File: config.mk
export PLATFORM = ihp-sg13g2
export DESIGN_NAME = id_scanner
export DESIGN_NICKNAME = d
export VERILOG_FILES = /design/src/rtl/id_pkg.sv /design/src/rtl/id_char_class.sv /design/src/rtl/id_scanner.sv
export SDC_FILE = /design/constraint.sdc
export NUM_CORES = 1
export LEC_CHECK = 0
export ABC_AREA = 0
export BUFFER_PORTS_ARGS = -buffer_cell sg13g2_buf_2
export CORE_AREA = 25 25 88 91
export DETAILED_ROUTE_END_ITERATION = 8
export DIE_AREA = 0 0 113 116
export GPL_ROUTABILITY_DRIVEN = 0
export PLACE_DENSITY = 0.7
export RECOVER_POWER = 50
export REMOVE_ABC_BUFFERS = 1
export SETUP_SLACK_MARGIN = 0.02
export SYNTH_ARGS = -nofsm -noshare
export SYNTH_HDL_FRONTEND = slang
export SYNTH_SLANG_ARGS = --single-unit
File: constraint.sdc
create_clock -name clk -period 2.4 [get_ports clk]
set_clock_uncertainty 0.1 [all_clocks]
set_input_delay 0.48 -clock clk [delete_from_list [all_inputs] [get_ports clk]]
set_output_delay 0.48 -clock clk [all_outputs]
set_load 0.02 [all_outputs]
File: src/rtl/id_pkg.sv
// Shared types and constants for the identifier scanner and later lexer stages.
package id_pkg;

    // Scanner FSM states.
    typedef enum logic [1:0] {
        IDLE  = 2'd0,
        IDENT = 2'd1,
        BAD   = 2'd2
    } state_t;

    // Character classes: separator, letter, digit.
    typedef enum logic [1:0] {
        CL_S = 2'd0,
        CL_L = 2'd1,
        CL_D = 2'd2
    } cls_t;

    // ASCII range bounds.
    localparam logic [7:0] ASCII_UPPER_LO = 8'h41;  // 'A'
    localparam logic [7:0] ASCII_UPPER_HI = 8'h5A;  // 'Z'
    localparam logic [7:0] ASCII_LOWER_LO = 8'h61;  // 'a'
    localparam logic [7:0] ASCII_LOWER_HI = 8'h7A;  // 'z'
    localparam logic [7:0] ASCII_DIGIT_LO = 8'h30;  // '0'
    localparam logic [7:0] ASCII_DIGIT_HI = 8'h39;  // '9'
    localparam logic [7:0] ASCII_US       = 8'h5F;  // '_'

    // True when c lies inside the closed range [lo, hi].
    function automatic logic in_range(input logic [7:0] c, input logic [7:0] lo,
                                      input logic [7:0] hi);
        return (c >= lo) && (c <= hi);
    endfunction

endpackage

File: src/rtl/id_char_class.sv
// Combinational ASCII classifier: letter / digit / separator.
module id_char_class
    import id_pkg::*;
#(
    parameter int unsigned ALLOW_US = 1
) (
    input  logic [7:0] char,
    output cls_t       char_class
);

    logic is_letter;
    logic is_digit;

    // Decode the character into one of the three classes.
    always_comb begin
        is_letter = in_range(char, ASCII_UPPER_LO, ASCII_UPPER_HI) ||
                    in_range(char, ASCII_LOWER_LO, ASCII_LOWER_HI) ||
                    ((ALLOW_US != 0) && (char == ASCII_US));
        is_digit  = in_range(char, ASCII_DIGIT_LO, ASCII_DIGIT_HI);
        char_class = CL_S;
        if (is_letter) begin
            char_class = CL_L;
        end else if (is_digit) begin
            char_class = CL_D;
        end
    end

endmodule

File: src/rtl/id_scanner.sv
// Identifier token scanner: tracks letter-first alphanumeric runs in a character
// stream, reporting match state, length, completion/error pulses and a token count.
module id_scanner
    import id_pkg::*;
#(
    parameter int unsigned MAX_LEN  = 8,
    parameter int unsigned LEN_W    = 4,
    parameter int unsigned CNT_W    = 8,
    parameter int unsigned ALLOW_US = 1
) (
    input  logic             clk,
    input  logic             reset,
    input  logic [7:0]       char,
    input  logic             in_valid,
    output logic             out,
    output logic [LEN_W-1:0] len,
    output logic             done,
    output logic             err,
    output logic [CNT_W-1:0] count
);

    localparam logic [LEN_W-1:0] LEN_MAX   = LEN_W'(MAX_LEN);
    localparam logic [CNT_W-1:0] COUNT_SAT = {CNT_W{1'b1}};

    cls_t             cls;
    state_t           state_q, state_d;
    logic [LEN_W-1:0] len_q, len_d;
    logic [CNT_W-1:0] count_q, count_d;
    logic             done_q, done_d;
    logic             err_q, err_d;

    id_char_class #(
        .ALLOW_US(ALLOW_US)
    ) u_char_class (
        .char      (char),
        .char_class(cls)
    );

    // Next-state: advance only on qualified characters; pulses default low.
    always_comb begin
        state_d = state_q;
        len_d   = len_q;
        count_d = count_q;
        done_d  = 1'b0;
        err_d   = 1'b0;
        if (in_valid) begin
            unique case (state_q)
                IDLE: begin
                    if (cls == CL_L) begin
                        state_d = IDENT;
                        len_d   = LEN_W'(1);
                    end else if (cls == CL_D) begin
                        state_d = BAD;
                        err_d   = 1'b1;
                    end
                end
                IDENT: begin
                    if (cls == CL_S) begin
                        state_d = IDLE;
                        len_d   = '0;
                        done_d  = 1'b1;
                        if (count_q != COUNT_SAT) begin
                            count_d = count_q + CNT_W'(1);
                        end
                    end else if (len_q == LEN_MAX) begin
                        // One character too many: the whole run becomes an error token.
                        state_d = BAD;
                        len_d   = '0;
                        err_d   = 1'b1;
                    end else begin
                        len_d = len_q + LEN_W'(1);
                    end
                end
                BAD: begin
                    if (cls == CL_S) begin
                        state_d = IDLE;
                    end
                end
                default: begin
                    state_d = IDLE;
                    len_d   = '0;
                end
            endcase
        end
    end

    // State, length, counter and pulse registers with synchronous reset.
    always_ff @(posedge clk) begin
        if (reset) begin
            state_q <= IDLE;
            len_q   <= '0;
            count_q <= '0;
            done_q  <= 1'b0;
            err_q   <= 1'b0;
        end else begin
            state_q <= state_d;
            len_q   <= len_d;
            count_q <= count_d;
            done_q  <= done_d;
            err_q   <= err_d;
        end
    end

    assign out   = (state_q == IDENT);
    assign len   = len_q;
    assign done  = done_q;
    assign err   = err_q;
    assign count = count_q;

endmodule

# After elaboration in Yosys (flattened, before gate mapping)
# Cells that the tools add are included.
# op_classes
add_sub_neg	2
order_cmp	6
eq_ne	11
muxes	18
n_bitwise	3
n_reduce_logical	12
# op_table
operator	n
8-bit by 7-bit greater-or-equal comparator with 1-bit output (second input constant)	2
8-bit by 7-bit less-or-equal comparator with 1-bit output (second input constant)	2
2-bit 2-to-1 mux	7
4-bit 2-to-1 mux	3
4-bit case mux with 3 select lines	1
8-bit by 1-bit adder with 8-bit output (second input constant)	1
8-bit by 7-bit == test with 1-bit output (second input constant)	1
8-bit by 6-bit greater-or-equal comparator with 1-bit output (second input constant)	1
8-bit by 6-bit less-or-equal comparator with 1-bit output (second input constant)	1
8-bit != test (second input constant)	1
4-bit AND reduction	2
2-bit case mux with 3 select lines	1
1-bit 2-to-1 mux	5
4-bit by 1-bit adder with 4-bit output (second input constant)	1
2-bit by 1-bit == test with 1-bit output (second input constant)	2
2-bit == test (second input constant)	2
4-bit == test (second input constant)	1
2-bit zero test	2
2-bit != test (second input constant)	2
1-bit logical AND	3
3-bit by 1-bit != test with 1-bit output (second input constant)	1
3-bit != test (second input constant)	1
1-bit NOT	3
3-bit AND reduction	1
other kinds (4)	5
# word_totals
ff_bits	16
input_bits	11
output_inout_bits	15
elab_cells	57

# Depth between registers and ports, before layout
# Gate-level depths: netlist of run 1.
# depth
depth_word	9
depth_mapped	6
depth_no_buf	6

# Modules after synthesis
# Synthesis of run 1 repeated with hierarchy kept, for this count alone.
# hier_totals
hier_cells	118
hier_area_um2	1794.4
# by_module_without_submodules
module	instances	cells_each	area_each_um2	seq_area_each_um2
id_scanner	1	107	1660.1	783.8
id_char_class	1	11	134.3	0.0

# Least setup slack after synthesis of run 1
# Ideal clock, no wire load.
# synth_timing
path_type	input to register
startpoint	input char[1]
endpoint	register count_q[3], in the netlist count[3]
setup_time_ps	118
t_arrival_ps	1289
required_ps	2182
setup_slack_ps	892
cell_stages	6
path_buffers	0
path_cell_list	nor4_2 -> nor2b_2 -> nor4_2 -> nor3_2 -> nand4_1 -> mux2_1
# synth_between
elab_chain_len	7
elab_cells_between_ends	16
classes_between	order compare (6); eq/ne (1); mux (2); reduce/logical (7)
# synth_rtl
element	line	rtl
start, declared	id_scanner.sv:13	input logic [7:0] char,
8-bit by 7-bit greater-or-equal comparator with 1-bit output or 8-bit by 7-bit less-or-equal comparator with 1-bit output (tied branches)	id_pkg.sv:30	return (c >= lo) && (c <= hi);
1-bit logical AND	id_pkg.sv:30	
1-bit logical OR	id_char_class.sv:16	is_letter = in_range(char, ASCII_UPPER_LO, ASCII_UPPER_HI) ||
1-bit logical OR	id_char_class.sv:17	in_range(char, ASCII_LOWER_LO, ASCII_LOWER_HI) ||
2-bit 2-to-1 mux (*)	id_char_class.sv:21	if (is_letter) begin
2-bit zero test (*)	id_scanner.sv:58	if (cls == CL_S) begin
4-bit AND reduction (no source line) (*)	-	
end signal, assigned	id_scanner.sv:98	count_q <= count_d;
end, declared	id_scanner.sv:28	logic [CNT_W-1:0] count_q, count_d;
# Every way passes the cells marked *; elsewhere a longest branch is shown, timed or not.
# A chain may end at the register's enable or synchronous reset.

# Worst setup path in the final report of run 1
# layout_timing
startpoint	input char[2]
endpoint	register count_q[5], in the netlist count[5]
# Same word-level chain as after synthesis.

==> summary.txt, run 1 <==
STA
  – Final setup TNS: 0 ps
  – Final Cycle Share: 0.7053
  – # setup viols final: 0
  – RSZ-0062 raised after global routing: false
  – Final hold viol count: 0
  – Minimum clock period: 1693 ps
  – Pins Over Slew Limit: 0
  – Setup WS post-layout: 707.3 ps
  – Max-fanout violation count: 0
  – Max Freq: 590.8 MHz
  – Hold WS: 231.6 ps
  – Slew HR: 0.8243
  – Slew of the pin with the lowest slew margin: 440.5 ps

Yosys
  – Cells after Synth: 122
  – Seq/Total Area, Yosys: 0.4307
  – Distinct cells, synth: 26
  – Top post-synthesis cells by area: dfrbpq_1, nor2_1, mux2_1, nand2_1, a21oi_1
  – Top FF cell, synth: dfrbpq_1
  – Yosys top cell area share: 0.4307
  – Synthesized cell area: 0.001820 mm^2
  – Yosys top cell by area: dfrbpq_1
  – Post-synthesis register bit count: 16
  – Avg Cell Area, Syn: 14.92 um^2
  – Syn. warnings: 1

Global routing
  – First-pass GRT wire length: 5824 um
  – Vias in the first global route: 931
  – Total gr overflow: 0
  – Tot GR Track Use: 0.04086
  – Initial antenna violation count: 0
  – Largest net degree at the start of global routing: 9

Final layout
  – Synthesis-to-layout area growth: 18.94%
  – Fillers: 249
  – Core Util, Final: 0.5398
  – Post-route cell area: 0.002165 mm^2
  – Leading cell types in the layout, fill and taps excluded: nor2_1, buf_2, dfrbpq_1, tiehi, buf_1
  – Multi-input gate area: 954.4 um^2
  – Nets@finish: 180
  – Sequential cell area: 783.8 um^2
  – Layout cell share with drive strength beyond 1: 0.1257
  – Antenna Cells: 0
  – Most common cell after layout, fill and taps aside: nor2_1

Placed design
  – Count of input and output buffers: 25
  – Dpl ws: 679.4 ps
  – Hpwl dp: 2939 um
  – DP Area: 0.002156 mm^2

Clock network
  – Worst-path clk slew: 50 ps
  – CTS Hold Buffers Added: 0
  – Postcts setup bufs: 0
  – Root buffer cell: buf_2
  – Buffers from clock root to sink, at most: 2
  – TritonCTS buffer count: 5
  – Clock Sinks: 16
  – Post-CTS sizing: 0
  – CTS tree: built
  – CTS HTree Levels: 2
  – Clock Latency Late Sink: 190 ps

Worst setup path
  – Setup CP Type: input port to flop
  – Worst-path fanout max: 5
  – Critical Path Start Type: input port
  – Worst Path Required: 2350 ps
  – R2R Setup Slk: 1000 ps
  – Setup crit end kind: flop
  – WP data arrival: 1650 ps

Power
  – Pwr dens: 235.7 mW/mm^2
  – Leak pwr: 119.0 nW
  – Worst vdd ir: 0.9409 mV

Floorplanning
  – Core Box Area: 0.004010 mm^2
  – Die Ht: 116 um
  – Die X: 113 um
  – Io pins: 26
  – Initial core utilization: 0.4538
  – Number of cell rows: 17
  – # Taps: 0
  – Die area: 0.01311 mm^2

Detailed routing
  – Routed vias/inst: 5.707
  – Post-DR wirelength/cell: 21.65 um
  – 1st-iter DRT viols: 110
  – WL final: 3616 um
  – Antenna viol nets, final: 0
  – Vias: 953
  – Drt first pass iters: 4
  – Post-route DRC violation count: 0

Status
  – Run status: finished, final reports clean

Job
  – Max-Cap Viols: 0

Min path
  – Worst Hold Class: flop to flop
==> cell families (layout without fill, tap and decap cells) <==
logic type / count (synthesis) / count (layout) / synth area share
muxes: 5 / 5 / 0.04985
other: 1 / 16 / 0.003988
xor gates and xnor gates: 1 / 1 / 0.007977
buffers and inverters: 10 / 40 / 0.03490
and+or+nand+nor: 69 / 69 / 0.3600
DFF: 16 / 16 / 0.4307
AOI/OAI and AO/OA: 20 / 20 / 0.1126
==> routing by layer <==
layer   wire length [um]  track usage  up-vias
Metal1                 -            -      521
Metal5                 0            0        -
Metal2              2114       0.1139      418
Metal3              1423      0.05543       14
Metal4                78            0        0
==> cell type report <==
type                       instances  area share
clock buffer                       5     0.02096
tie                               16     0.05365
sequential                        16      0.3621
inverter                           8     0.02263
timing repair buffer              27     0.09975
multi-input combinational         95      0.4409
==> state kept, by name, summed over array words and instances, names as in the netlist <==
name / cells
count: 8
done: 1
err: 1
len: 4
state_q: 2
==> path summary, 6_finish.rpt <==
kind / start / cells past startpoint / end
max: char[2] / 7 / count[5]
min: count[5] / 2 / count[5]
max reg2reg: state_q[0] / 6 / count[3]
min reg2reg: count[5] / 2 / count[5]
==> synth_stat cells, types with 3 or more instances <==
library cell and count:
nor2_1 17, dfrbpq_1 16, nand2_1 9, a21oi_1 7, inv_1 7, nand3_1 7
nor2b_1 7, nor3_1 7, o21ai_1 6, mux2_1 5, a22oi_1 4, and2_1 4
and4_1 4, a221oi_1 3, nand4_1 3
==> power by group <==
part	internal [W]	switching [W]
Sequential	0.000364	0.00000344
Combinational	0.0000153	0.0000260
Clock	0.0000412	0.0000604
Total	0.000420	0.0000899
==> worst max-delay path, cell delays in order <==
cell,delay (ps)
buf_2,70
nor2b_1,150
a221oi_1,120
nor4_1,370
nor2_1,220
and4_1,150
nor3_1,80
==> metrics by stage <==
step,power [W],cells
after floorplan,0.0003957,135
after global placement,0.0004129,162
after detailed placement,0.0004140,162
after CTS,0.0005162,167
after global routing,0.0005335,167
final,0.0005101,167
(Power assumes the default switching activity.)
==> run 2, diff against run 1 <==
==> constraint.sdc (replaced) <==
create_clock -name clk -period 1.8 [get_ports clk]
set_clock_uncertainty 0.1 [all_clocks]
set_input_delay 0.36 -clock clk [delete_from_list [all_inputs] [get_ports clk]]
set_output_delay 0.36 -clock clk [all_outputs]
set_load 0.02 [all_outputs]
==> summary.txt, run 2 (synthesized netlist as in run 1, its figures left out) <==
Status
  – Run status: finished, final reports clean

Final layout
  – Leading cell types in the layout, fill and taps excluded: nor2_1, buf_2, dfrbpq_1, tiehi, buf_1
  – Fillers: 248 (-0.40%)
  – Largest register FFs: 8 (unchanged)
  – Most common cell after layout, fill and taps aside: nor2_1
  – Layout Cells excl Fill: 167 (unchanged)
  – Antenna Cells: 0 (unchanged)
  – Nets@finish: 180 (unchanged)
  – Synthesis-to-layout area growth: 19.24%
  – Layout cell share with drive strength beyond 1: 0.1257 (unchanged)
  – Core Util, Final: 0.5412 (+0.001357)

Clock network
  – CTS tree: built
  – CTS Hold Buffers Added: 0 (unchanged)
  – Worst-path clk slew: 60 ps (about the same)
  – Root buffer cell: buf_2
  – Post-CTS sizing: 0 (unchanged)
  – Clock Latency Late Sink: 190 ps (about the same)
  – Clock Sinks: 16 (unchanged)
  – Postcts setup bufs: 0 (unchanged)
  – Buffers from clock root to sink, at most: 2 (unchanged)
  – CTS HTree Levels: 2 (unchanged)
  – TritonCTS buffer count: 5 (unchanged)

STA
  – Minimum clock period: 1443 ps
  – Max Freq: 693.1 MHz
  – Slew HR: 0.8647 (+0.04039)
  – # setup viols final: 0 (unchanged)
  – RSZ-0062 raised after global routing: false
  – Max-fanout violation count: 0 (unchanged)
  – Pins Over Slew Limit: 0 (unchanged)
  – Final setup TNS: 0 ps (unchanged)
  – Final Cycle Share: 0.8015
  – Slew of the pin with the lowest slew margin: 339.3 ps (-101.3 ps)
  – Setup WS post-layout: 357.2 ps (-350.1 ps)
  – Final hold viol count: 0 (unchanged)

Global routing
  – First-pass GRT wire length: 5760 um (-1.1%)
  – Largest net degree at the start of global routing: 9 (unchanged)
  – Initial antenna violation count: 0 (unchanged)
  – Vias in the first global route: 929 (-0.21%)
  – Tot GR Track Use: 0.03992 (-0.0009393)
  – Total gr overflow: 0 (unchanged)

Worst setup path
  – Critical Path Start Type: flop
  – R2R Path Start: state_q[0]
  – CP bufs+invs: 1 (unchanged)
  – Setup crit end kind: flop
  – CP max stage delay: 230 ps (-140 ps)
  – WP data arrival: 1420 ps (-230 ps)
  – Crit-path leading delay family: simple AND/OR/NAND/NOR gates
  – Setup CP Type: flop to flop
  – Worst Path Required: 1780 ps (-570 ps)
  – Worst-path fanout max: 5 (unchanged)
  – CP max-delay cell: dfrbpq_1
  – Crit-path cells: inv_1, nor2_1, nand3_1, nor3_2, nand4_1, mux2_1
  – Critical path origin: state_q[0]

Detailed routing
  – Vias: 918 (-3.7%)
  – 1st-iter DRT viols: 82 (-25%)
  – Post-route DRC violation count: 0 (unchanged)
  – Antenna viol nets, final: 0 (unchanged)
  – Drt first pass iters: 4 (unchanged)
  – WL final: 3511 um (-2.9%)
  – Routed vias/inst: 5.497 (-3.7%)
  – Post-DR wirelength/cell: 21.02 um (-2.9%)

Floorplanning
  – # Taps: 0 (unchanged)
  – Number of cell rows: 17 (unchanged)
  – Die area: 0.01311 mm^2 (unchanged)
  – Die Ht: 116 um (unchanged)
  – Core Box Area: 0.004010 mm^2 (unchanged)
  – Die X: 113 um (unchanged)
  – Initial core utilization: 0.4538 (unchanged)
  – Io pins: 26 (unchanged)

Power
  – Seq pwr share: 0.719 (about the same)
  – Leak pwr: 119.0 nW (about the same)
  – P_int: 0.0005603 W (+33%)
  – Pwr dens: 313.3 mW/mm^2 (+33%)
  – P_sw: 0.0001196 W (+33%)
  – Switch share: 0.1759 (-0.0003496)
  – Total power draw: 0.0006800 W (+33%)
  – Clock group share of total power: 0.200 (about the same)
  – Worst vdd ir: 1.868 mV (+99%)
  – Part of the power in combinational logic: 0.081 (about the same)

Job
  – Max-Cap Viols: 0 (unchanged)

Placed design
  – Dpl ws: 199.9 ps (-479.5 ps)
  – Count of input and output buffers: 25 (unchanged)
  – Hpwl dp: 2923 um (-0.55%)
  – Placed Instances: 162 (unchanged)

Min path
  – Worst hold start: count[5]
  – Worst Hold Class: flop to flop
## run 2: layer usage
layer | routed length [um] | GRT usage
Metal2 | 2131 | 0.1086
Metal3 | 1347 | 0.05627
Metal4 | 31 | 0
Metal5 | 0 | 0
## run 2: through the flow
stage                     hold slack, ps  cell area, um^2
after floorplan                    206.2             1914
after global placement             209.7             2156
after detailed placement           221.9             2156
after CTS                          237.8             2201
after global routing               249.9             2170
final                              230.8             2170
## run 2: area by class of cell
cell class | count | area (um^2) | area share
clock buffers | 5 | 45.36 | 0.02090
flip-flops and latches | 16 | 783.8 | 0.3612
multi-input cells | 95 | 965.3 | 0.4448
inverters | 8 | 43.55 | 0.02007
repair buffers | 27 | 215.9 | 0.09950
tie cells | 16 | 116.1 | 0.05351
## run 2: power by group through the flow
stage          registers (W)  clock network, W   logic, W
6_report            0.000489          0.000136  0.0000553
3_3_place_gp        0.000497                 0  0.0000540
4_1_cts             0.000489          0.000140  0.0000555
5_1_grt             0.000489          0.000154  0.0000624
2_1_floorplan       0.000497                 0  0.0000307
3_5_place_dp        0.000497                 0  0.0000552
## run 2: tightest hold or removal path: cells and delay by family (launching register included)
family,cells,cell delay [ps]
compound gates,1,50
simple gates,1,40
flops,1,210
## run 2: worst paths after layout
| check | endpoint | slack (ps) | depth (start not counted) |
|---|---|---|---|
| hold reg to reg | count[5] | 230 | 2 |
| setup reg to reg | count[3] | 360 | 6 |
| hold / removal | count[5] | 230 | 2 |
| setup / recovery | count[3] | 360 | 6 |
